===== config.mk =====
export PLATFORM = ihp-sg13g2
export DESIGN_NAME = inst_fetch_controller
export DESIGN_NICKNAME = d
export VERILOG_FILES = /design/src/rtl/inst_fetch_controller.sv
export SDC_FILE = /design/constraint.sdc
export NUM_CORES = 1
export LEC_CHECK = 0
export BUFFER_PORTS_ARGS = -buffer_cell sg13g2_buf_2
export CORE_UTILIZATION = 60
export DETAILED_ROUTE_END_ITERATION = 6
export GPL_ROUTABILITY_DRIVEN = 1
export PLACE_DENSITY_LB_ADDON = 0.05
export SYNTH_ARGS = -nofsm -noshare
export SYNTH_HDL_FRONTEND = slang
export SYNTH_SLANG_ARGS = --single-unit

===== constraint.sdc =====
create_clock -name clk -period 2.03 [get_ports clk]
set_input_delay 0.1015 -clock clk [delete_from_list [all_inputs] [get_ports clk]]
set_output_delay 0.1015 -clock clk [all_outputs]
set_load 0.05 [all_outputs]

===== src/rtl/inst_fetch_controller.sv =====
// Instruction fetch front-end: owns the PC, reads the combinational
// instruction memory, and buffers fetched words in a small prefetch FIFO
// presented to decode over a valid/ready handshake. Illegal fetches
// enqueue a fault entry and halt; a redirect flushes and restarts.
module inst_fetch_controller #(
  parameter logic [63:0] RESET_PC  = 64'h0,
  parameter int          MEM_BYTES = 152,
  parameter int          DEPTH     = 2
) (
  input  logic        clk,
  input  logic        reset,
  output logic [63:0] inst_address,
  input  logic [31:0] instruction,
  output logic        fetch_valid,
  input  logic        fetch_ready,
  output logic [63:0] fetch_pc,
  output logic [31:0] fetch_inst,
  output logic        fetch_fault,
  input  logic        redirect_valid,
  input  logic [63:0] redirect_pc,
  output logic        halted
);

  localparam int PTR_W = (DEPTH > 1) ? $clog2(DEPTH) : 1;
  localparam int CNT_W = PTR_W + 1;
  localparam logic [63:0]      LAST_ADDR = 64'(MEM_BYTES - 4);
  localparam logic [CNT_W-1:0] FULL_CNT  = CNT_W'(DEPTH);

  typedef enum logic {RUN, HALT} state_t;

  state_t state_q, state_d;

  logic [63:0]      pc_q;
  logic [PTR_W-1:0] rd_ptr, wr_ptr;
  logic [CNT_W-1:0] count;

  logic [63:0] pc_mem    [DEPTH];
  logic [31:0] inst_mem  [DEPTH];
  logic        fault_mem [DEPTH];

  logic legal, pop, push;

  // Word-aligned and inside memory; the upper bound also guards against
  // ever reaching the 64-bit wrap of pc+4.
  function automatic logic addr_legal(input logic [63:0] a);
    return (a[1:0] == 2'b00) && (a <= LAST_ADDR);
  endfunction

  assign legal = addr_legal(pc_q);
  assign pop   = fetch_valid && fetch_ready;
  // A redirect suppresses the push of the stale PC in its cycle.
  assign push  = (state_q == RUN) && !redirect_valid &&
                 ((count < FULL_CNT) || pop);

  // Next-state: redirect always restarts, an illegal fetch halts.
  always_comb begin
    state_d = state_q;
    if (redirect_valid) begin
      state_d = RUN;
    end else if (push && !legal) begin
      state_d = HALT;
    end
  end

  // FSM state register.
  always_ff @(posedge clk) begin
    if (reset) begin
      state_q <= RUN;
    end else begin
      state_q <= state_d;
    end
  end

  // PC and FIFO bookkeeping; redirect flushes after any same-cycle pop.
  always_ff @(posedge clk) begin
    if (reset) begin
      pc_q   <= RESET_PC;
      rd_ptr <= '0;
      wr_ptr <= '0;
      count  <= '0;
    end else if (redirect_valid) begin
      pc_q   <= redirect_pc;
      rd_ptr <= '0;
      wr_ptr <= '0;
      count  <= '0;
    end else begin
      if (push) begin
        wr_ptr <= wr_ptr + PTR_W'(1);
        if (legal) begin
          pc_q <= pc_q + 64'd4;
        end
      end
      if (pop) begin
        rd_ptr <= rd_ptr + PTR_W'(1);
      end
      case ({push, pop})
        2'b10:   count <= count + CNT_W'(1);
        2'b01:   count <= count - CNT_W'(1);
        default: count <= count;
      endcase
    end
  end

  // Entry storage; contents are meaningless until counted valid.
  always_ff @(posedge clk) begin
    if (push) begin
      pc_mem[wr_ptr]    <= pc_q;
      inst_mem[wr_ptr]  <= legal ? instruction : 32'h0;
      fault_mem[wr_ptr] <= !legal;
    end
  end

  assign inst_address = pc_q;
  assign fetch_valid  = (count != '0);
  assign fetch_pc     = fetch_valid ? pc_mem[rd_ptr]    : 64'h0;
  assign fetch_inst   = fetch_valid ? inst_mem[rd_ptr]  : 32'h0;
  assign fetch_fault  = fetch_valid ? fault_mem[rd_ptr] : 1'b0;
  assign halted       = (state_q == HALT);

endmodule


==> results of run 1 <==
## stage by stage
stage | cells | instance area (sq um) | setup slack [ps] | total power, mW
after floorplan | 1468 | 24100 | 564 | 8.51
after global placement | 1781 | 26700 | 208 | 8.85
after detailed placement | 1781 | 26700 | 135 | 8.88
after CTS | 1915 | 30100 | 83.7 | 13.7
after global routing | 1919 | 30200 | 47.9 | 14.0
final | 1919 | 30200 | 153 | 13.7
## cell families after synthesis
family          after synthesis
buf+inv                      99
xor+xnor                      4
flops                       264
simple gates                467
compound gates              245
other cells                   1
mux                         125
## where the power goes
part	internal, mW	switching [mW]	total, mW
clock	3.18	1.58	4.75
combinational	0.523	0.638	1.16
sequential	7.61	0.192	7.80
total	11.3	2.41	13.7
## timing repair
item | CTS | global route
endpoints found under the setup margin | 0 | 7
setup buffers | 0 | 2
hold endpoints to repair | 111 | 2
hold buffers | 85 | 2
gates resized for setup | 0 | 1
## per-layer routing
layer | up-vias | GRT usage (%) | wire length, um
Metal1 | 5424 | - | -
Metal2 | 4811 | 33.4 | 27700
Metal3 | 274 | 19.3 | 21400
Metal4 | 2 | 0.593 | 2260
Metal5 | - | 0 | 12
## placed cells by master, fill, tap and decap left out
cell type	synthesis	final
mux2_2	2	2
buf_4	2	1
nand3_1	4	4
inv_1	7	7
nor4_2	9	10
or2_1	2	2
buf_1	63	134
mux2_1	123	123
a21o_2	1	1
nor2b_1	2	2
and2_1	3	3
nor2_1	11	11
buf_8	4	11
nand2_1	318	318
buf_2	22	270
nor4_1	7	6
a22oi_1	1	1
xor2_1	2	2
xnor2_1	2	2
tiehi	1	264
buf_16	1	40
a21oi_1	164	164
dlygate4sd3_1	0	87
nand2b_1	101	101
nand4_1	6	6
nor3_1	1	1
and4_1	3	3
dfrbpq_1	264	264
o21ai_1	79	79
## worst max path at each step
stage,slack [ps],endpoint
floorplan,560,inst_address[2]
global placement,210,inst_mem[0][13]
detailed placement,130,inst_mem[1][21]
CTS,80,inst_mem[0][9]
global route,50,inst_mem[0][23]
finish,150,inst_mem[0][23]
## sequential cells by signal, summed over array words and instances, names as in the netlist, named ones only
name          cells
pc_mem          128
inst_address     64
inst_mem         64
count             2
fault_mem         2
halted            1
rd_ptr            1
wr_ptr            1
## worst max-delay path, stage by stage (launching register included)
cell,delay (ps)
dfrbpq_1,240
nor4_1,310
nand4_1,200
nor4_2,150
buf_2,140
and2_1,190
buf_8,140
buf_1,130
nand2_1,100
o21ai_1,140
## area by class of cell
| type | count | area (sq um) |
|---|---|---|
| flip-flops and latches | 264 | 12900 |
| multi-input cells | 841 | 8360 |
| fillers | 1307 | 6010 |
| repair buffers | 494 | 4900 |
| clock buffers | 49 | 2030 |
| tie cells | 264 | 1920 |
| inverters | 7 | 38.1 |
==> impl_results.md, run 1 <==
* Final setup vio count at 0
* Reg2reg start: inst_address[54]
* Mux cell area share after synthesis at 10.3%
* Die Y at 227 um
* I/O pins at 263
* XOR/XNOR share of the synthesized area at 0.262%
* GRT Util Overall at 12.9%
* Worst hold endpoint: inst_mem[0][22]
* Clock sinks at 264
* Critical Path Sink Type: flip-flop
* Top-count cell post-synth: nand2_1
* Antenna violations before repair at 0
* DRC Markers at 0
* Cells after Synth at 1205
* Post-synth top cells: nand2_1 (318), dfrbpq_1 (264), a21oi_1 (164), mux2_1 (123), nand2b_1 (101)
* YS warnings at 1
* Fin. Hold Viols at 0
* Well tap count at 0
* Final setup TNS at 0 ps
* Largest net degree at the start of global routing at 9
* Detailed Route WL at 51300 um
* Worst hold start: instruction[22]
* Status: finished clean
* Worst setup path startpoint: inst_address[54]
* Max-fanout violation count at 0
* Root Driver: buf_8
* Max-Cap Viols at 0
* H-Tree Level Count at 3
* Simple-gate share of the synthesized area at 17.1%
* Hold crit path type: in2reg
* Post-synthesis compound-gate area fraction at 10.1%
* Slew HR at 85.6%
* Seq/Total Area, Yosys at 58.4%
* Synthesized flop and latch total at 264
* Crit path kind: reg2reg
* Largest family of logic cells by synthesized area: simple AND/OR/NAND/NOR gates
* Reg2reg setup slack at 150 ps
* CTS tree: done
* Ys flop type: dfrbpq_1
* Core area at 0.0362 sq mm
* Post-DP HPWL at 37200 um
* P&R area growth vs syn at 36.2%
* Vias at 10500
* Post-route ant nets at 0
* Max Freq at 533 MHz
* Gr ovfl total at 0
* Share of cells above drive strength 1 at 17.5%
* # nets final at 2014
* FF-to-FF End: inst_mem[0][23]
* Slew @ Worst Pin at 362 ps
* Synth Area per Inst at 18.4 sq um
* Die X-Extent at 227 um
* Synth area leaders: dfrbpq_1 (58%), nand2_1 (10%), mux2_1 (10%), a21oi_1 (6.7%), nand2b_1 (4.1%)
* CTS buffer count at 42
* Static Leakage at 610 nW
* Worst-case clock buffer depth at 3
* Input/output buffers at 262
* Via-per-instance ratio at 5.48
* Worst-path fanout max at 8
* Max Clock Skew at 7.56 ps
* 1st-iter DRT viols at 590
* FF-to-FF path depth at 9
* TritonRoute pass-1 iters at 5
* Row cnt at 50
* Number of global-route vias before repair at 10800
* Req. time, crit path at 2190 ps
* Initial Utilization at 61.2%
* Final core utilization at 83.4%
* VDD IR max at 11.5 mV
* Hold depth at 3
* Die area at 0.0516 sq mm
* Cell Pwr Density at 455 mW/mm^2
* Final worst path period share at 92.4%
* Fin Hold WS at 18.1 ps
* Post-Syn Area at 0.0222 sq mm
* Diodes inserted at 0
* Routability Congestion at 0.563
* Area share of the largest cell type after synthesis at 58.4%
* Critical Path Source Type: flip-flop
* Slew Limit Fails at 0
* Clk slew on worst S/H paths at 30 ps
* RSZ-0062 raised after global routing: no
* Fin crit period at 1880 ps
* Global-route wire length before repair at 77600 um
* WL per Instance at 26.7 um
* Critical path arrival at 2030 ps
* Cell variety after synth at 28
* Clock Latency Late Sink at 300 ps
* Area leader, netlist: dfrbpq_1
(Power assumes the default switching activity.)
==> run 2: changes to the inputs <==
--- a/config.mk
+++ b/config.mk
@@ -6,7 +6,7 @@
 export NUM_CORES = 1
 export LEC_CHECK = 0
 export BUFFER_PORTS_ARGS = -buffer_cell sg13g2_buf_2
-export CORE_UTILIZATION = 60
+export CORE_UTILIZATION = 42
 export DETAILED_ROUTE_END_ITERATION = 6
 export GPL_ROUTABILITY_DRIVEN = 1
 export PLACE_DENSITY_LB_ADDON = 0.05
==> impl_results.md, run 2 (synthesized netlist as in run 1, its figures left out) <==
* Worst hold endpoint: inst_address[62]
* Hold depth at 3
* Clock Latency Late Sink at 310 ps
* Antenna violations before repair at 0
* Post-route ant nets at 0
* Die X-Extent at 265 um
* Initial Utilization at 42.7%
* 1st-iter DRT viols at 374
* Static Leakage at 1550 nW
* Worst hold start: redirect_pc[62]
* # nets final at 2017
* Final setup TNS at 0 ps
* Status: finished clean
* Largest net degree at the start of global routing at 9
* Hold crit path type: in2reg
* Die area at 0.0701 sq mm
* TritonRoute pass-1 iters at 7
* Row cnt at 60
* Critical Path Source Type: flip-flop
* Number of global-route vias before repair at 10600
* Share of cells above drive strength 1 at 17.6%
* Slew Limit Fails at 0
* RSZ-0062 raised after global routing: no
* Vias at 9975
* FF-to-FF End: inst_mem[1][12]
* DRC Markers at 0
* Clock sinks at 264
* Die Y at 265 um
* Crit path kind: reg2reg
* Fin crit period at 1830 ps
* Slew @ Worst Pin at 314 ps
* Worst-case clock buffer depth at 3
* Max-fanout violation count at 0
* Max Clock Skew at 10.3 ps
* Diodes inserted at 0
* Critical path arrival at 2000 ps
* Layout fillers at 2748
* Worst-path fanout max at 8
* Max Freq at 547 MHz
* CTS tree: done
* Via-per-instance ratio at 5.19
* Slew HR at 87.5%
* Root Driver: buf_8
* Setup Fix Bufs, Post-CTS at 0
* Cell Pwr Density at 452 mW/mm^2
* Input/output buffers at 262
* P&R area growth vs syn at 36.7%
* FF-to-FF path depth at 8
* Reg2reg setup slack at 200 ps
* Leading cell type in the layout, fill and taps excluded: nand2_1
* WL per Instance at 26.0 um
* GRT Util Overall at 9.24%
* Post-DP HPWL at 38800 um
* Global-route wire length before repair at 75000 um
* Max-Cap Viols at 0
* Fin. Hold Viols at 0
* Core area at 0.0519 sq mm
* Reg with most FFs: pc_mem
* Final core utilization at 58.3%
* Final worst path period share at 90.1%
* Gr ovfl total at 0
* Clk slew on worst S/H paths at 30 ps
* VDD IR max at 13.4 mV
* Largest register FFs at 128
* H-Tree Level Count at 3
* Req. time, crit path at 2200 ps
* Most frequent cells in the layout: nand2_1 (318), buf_2 (271), dfrbpq_1 (264), tiehi (264), a21oi_1 (164)
* I/O pins at 263
* Routability Congestion at 0.535
* CTS buffer count at 42
* Critical Path Sink Type: flip-flop
* Well tap count at 0
* Detailed Route WL at 49900 um
* Final setup vio count at 0
* Reg2reg start: inst_address[15]
## run 2: cell types whose count changed in the layout (fill, tap and decap cells not counted), sizes merged
cell,change
dlygate4sd3,+8
buf,-5
## run 2: worst max-delay path, cell delays in order (launching register included)
cell	delay (ps)
dfrbpq_1	220
nor4_2	220
nand4_1	340
nor4_2	220
and2_2	220
buf_8	110
buf_1	150
nand2_1	120
o21ai_1	110
## run 2: worst max path at each step
stage / from / to / slack, ps / cells after the start
after floorplan: inst_address[23] / inst_address[2] / 560 / 8
after CTS: inst_address[15] / inst_mem[1][8] / 60 / 8
after global placement: inst_address[12] / inst_mem[0][15] / 120 / 8
after detailed placement: inst_address[15] / inst_mem[1][12] / 70 / 8
final: inst_address[15] / inst_mem[1][12] / 200 / 8
after global routing: inst_address[12] / inst_mem[1][8] / 0.3 / 8
## run 2: routing by layer
metal | global-route usage [%] | up-vias | wire (um)
Metal2 | 22.4 | 4474 | 26900
Metal4 | 0 | 0 | 559
Metal3 | 15.2 | 88 | 22400
Metal1 | - | 5413 | -
Metal5 | 0 | - | 0
## run 2: what timing repair did
item                                    in CTS  in global routing
endpoints found under the hold margin      125                  1
resized for setup                            0                  1
endpoints found under the setup margin       0                 36
hold buffers                                94                  1
## run 2: area by class of cell
type	instances	area [sq um]	share of cell area [%]
multi-input combinational	841	8360	27.6
sequential	264	12900	42.7
clock buffer	49	2030	6.69
tie	264	1920	6.33
timing repair buffer	497	5020	16.6
inverter	7	38.1	0.126
## run 2: report_power, final
part,switching (mW),internal (mW)
Combinational,0.614,0.534
Clock,1.58,3.18
Sequential,0.181,7.61
## run 2: metrics by stage
step	setup slack [ps]	cell area [sq um]	std cells	total power, mW	hold WS [ps]
after floorplan	564	24100	1468	8.51	205
after global placement	117	26700	1778	8.88	271
after detailed placement	68.0	26700	1778	8.89	276
after CTS	55.8	30300	1921	13.8	0.738
after global routing	0.253	30300	1922	14.1	9.88
final	201	30300	1922	13.7	31.7
==> run 3: changes to the inputs <==
--- a/config.mk
+++ b/config.mk
@@ -5,9 +5,9 @@
 export SDC_FILE = /design/constraint.sdc
 export NUM_CORES = 1
 export LEC_CHECK = 0
-export BUFFER_PORTS_ARGS = -buffer_cell sg13g2_buf_2
 export CORE_UTILIZATION = 42
 export DETAILED_ROUTE_END_ITERATION = 6
+export DONT_BUFFER_PORTS = 1
 export GPL_ROUTABILITY_DRIVEN = 1
 export PLACE_DENSITY_LB_ADDON = 0.05
 export SYNTH_ARGS = -nofsm -noshare
==> impl_results.md, run 3 (synthesized netlist as in run 1, its figures left out) <==
* Status: finished, violations left
* Failing checks: negative hold slack
* Core area at 0.0519 sq mm
* Max-Cap Viols at 0
* CTS tree: done
* VDD IR max at 13.7 mV
* Die X-Extent at 265 um
* Final worst path period share at 92.5%
* DR WL Metal4 at 756 um
* Slew Limit Fails at 0
* Placed insts at 1566
* Detailed Route WL at 50400 um
* Max-fanout violation count at 0
* Max Clock Skew at 11.3 ps
* Cell Pwr Density at 464 mW/mm^2
* 1st-iter DRT viols at 413
* Routability Congestion at 0.536
* Reg with most FFs: pc_mem
* Vias at 9616
* # nets final at 1880
* Crit path kind: reg2reg
* Antenna violations before repair at 0
* H-Tree Level Count at 3
* Die Y at 265 um
* Fin. Hold Viols at 3
* GR Layer Usage Metal2 at 22.1%
* Worst-case clock buffer depth at 3
* Clock sinks at 264
* Share of cells above drive strength 1 at 5.38%
* TritonRoute pass-1 iters at 4
* Fin crit period at 1880 ps
* Hold crit path type: in2reg
* Root Driver: buf_8
* Via-per-instance ratio at 5.39
* Slew HR at 78.2%
* Grt peak-use layer: Metal2
* I/O pins at 263
* Most frequent cells in the layout: nand2_1 (318), dfrbpq_1 (264), tiehi (264)
* Post-route ant nets at 0
* Critical Path Source Type: flip-flop
* P&R area growth vs syn at 33.1%
* Metal2 WL at 27000 um
* Seq pwr share at 56.7%
* DRC Markers at 0
* Storage element area at 0.0129 sq mm
* Static Leakage at 1590 nW
* Row cnt at 60
* Req. time, crit path at 2210 ps
* Switching Share at 17.3%
* Largest register FFs at 128
* Final setup TNS at 0 ps
* Fin Hold WS at -43.7 ps
* Worst-path fanout max at 5
* GRT Util Overall at 9.11%
* Net Switching at 2.37 mW
* RSZ-0062 raised after global routing: no
* CTS buffer count at 42
* Critical path arrival at 2060 ps
* Number of global-route vias before repair at 9851
* Gr ovfl total at 0
* Clk slew on worst S/H paths at 30 ps
* WL per Instance at 28.2 um
* Comb pwr share at 8.4%
* Leading cell type in the layout, fill and taps excluded: nand2_1
* Diodes inserted at 0
* Int Power at 11.3 mW
* Global-route wire length before repair at 72800 um
* Multi-input gate area at 0.00837 sq mm
* Critical Path Sink Type: flip-flop
* Largest net degree at the start of global routing at 67
* Die area at 0.0701 sq mm
* Input/output buffers at 0
* Clock Power Share at 34.9%
* Clock Latency Late Sink at 310 ps
* Slew @ Worst Pin at 548 ps
* Layout fillers at 2776
* Design Power at 13.7 mW
* Final setup vio count at 0
* Final Non-Filler Cells at 1785
* Global routing Metal3 resource utilization at 15.0%
* Metal4 Usage GRT at 0.00615%
* Initial Utilization at 42.7%
* Final core utilization at 56.8%
* Well tap count at 0
* Max Freq at 533 MHz
* Post-DP HPWL at 37200 um
* Metal3 WL post-DR at 22700 um
[run 3: worst max-delay path: stages, from the launching register on]
cell and delay, ps:
dfrbpq_1 170, nor4_1 340, nand4_1 220, nor4_2 210
and2_2 180, nand4_1 140, a21oi_1 110, dlygate4sd3_1 380
[run 3: area by class of cell]
class | instances | share of cell area, %
Sequential cell | 264 | 43.9
Multi-Input combinational cell | 841 | 28.4
Clock buffer | 49 | 6.87
Inverter | 7 | 0.129
Tie cell | 264 | 6.50
Timing Repair Buffer | 360 | 14.3
[run 3: stage by stage]
stage               hold slack, ps  cell area, sq um  setup WS (ps)
floorplan                      205             24100            564
global placement               181             24800            264
detailed placement             184             24800            227
CTS                           6.64             29400           30.5
global route                  13.1             29500           31.3
finish                       -43.7             29500            153
[run 3: worst paths after layout]
check	start	to	slack [ps]	depth (start not counted)
max	inst_address[43]	inst_address[7]	150	7
min	redirect_valid	inst_address[40]	-40	2
max reg2reg	inst_address[43]	inst_address[7]	150	7
min reg2reg	inst_mem[1][20]	inst_mem[1][20]	280	2
[run 3: repair_timing]
item / 4_1_cts / 5_1_grt
setup endpoints to repair: 0 / 2
hold buffers: 158 / 0
hold endpoints to repair: 129 / 0
gates resized for setup: 0 / 2
setup buffers: 0 / 2
[run 3: metal layers]
metal | vias up | share of wire (%)
Metal5 | - | 0
Metal4 | 0 | 1.5
Metal3 | 95 | 45
Metal2 | 4365 | 53
Metal1 | 5156 | -
[run 3: power groups by stage]
stage | combinational (mW) | clock (mW) | sequential (mW)
global route | 1.25 | 5.00 | 7.79
global placement | 0.931 | 0 | 7.81
finish | 1.15 | 4.77 | 7.76
floorplan | 0.616 | 0 | 7.89
CTS | 1.15 | 4.82 | 7.76
detailed placement | 0.933 | 0 | 7.82
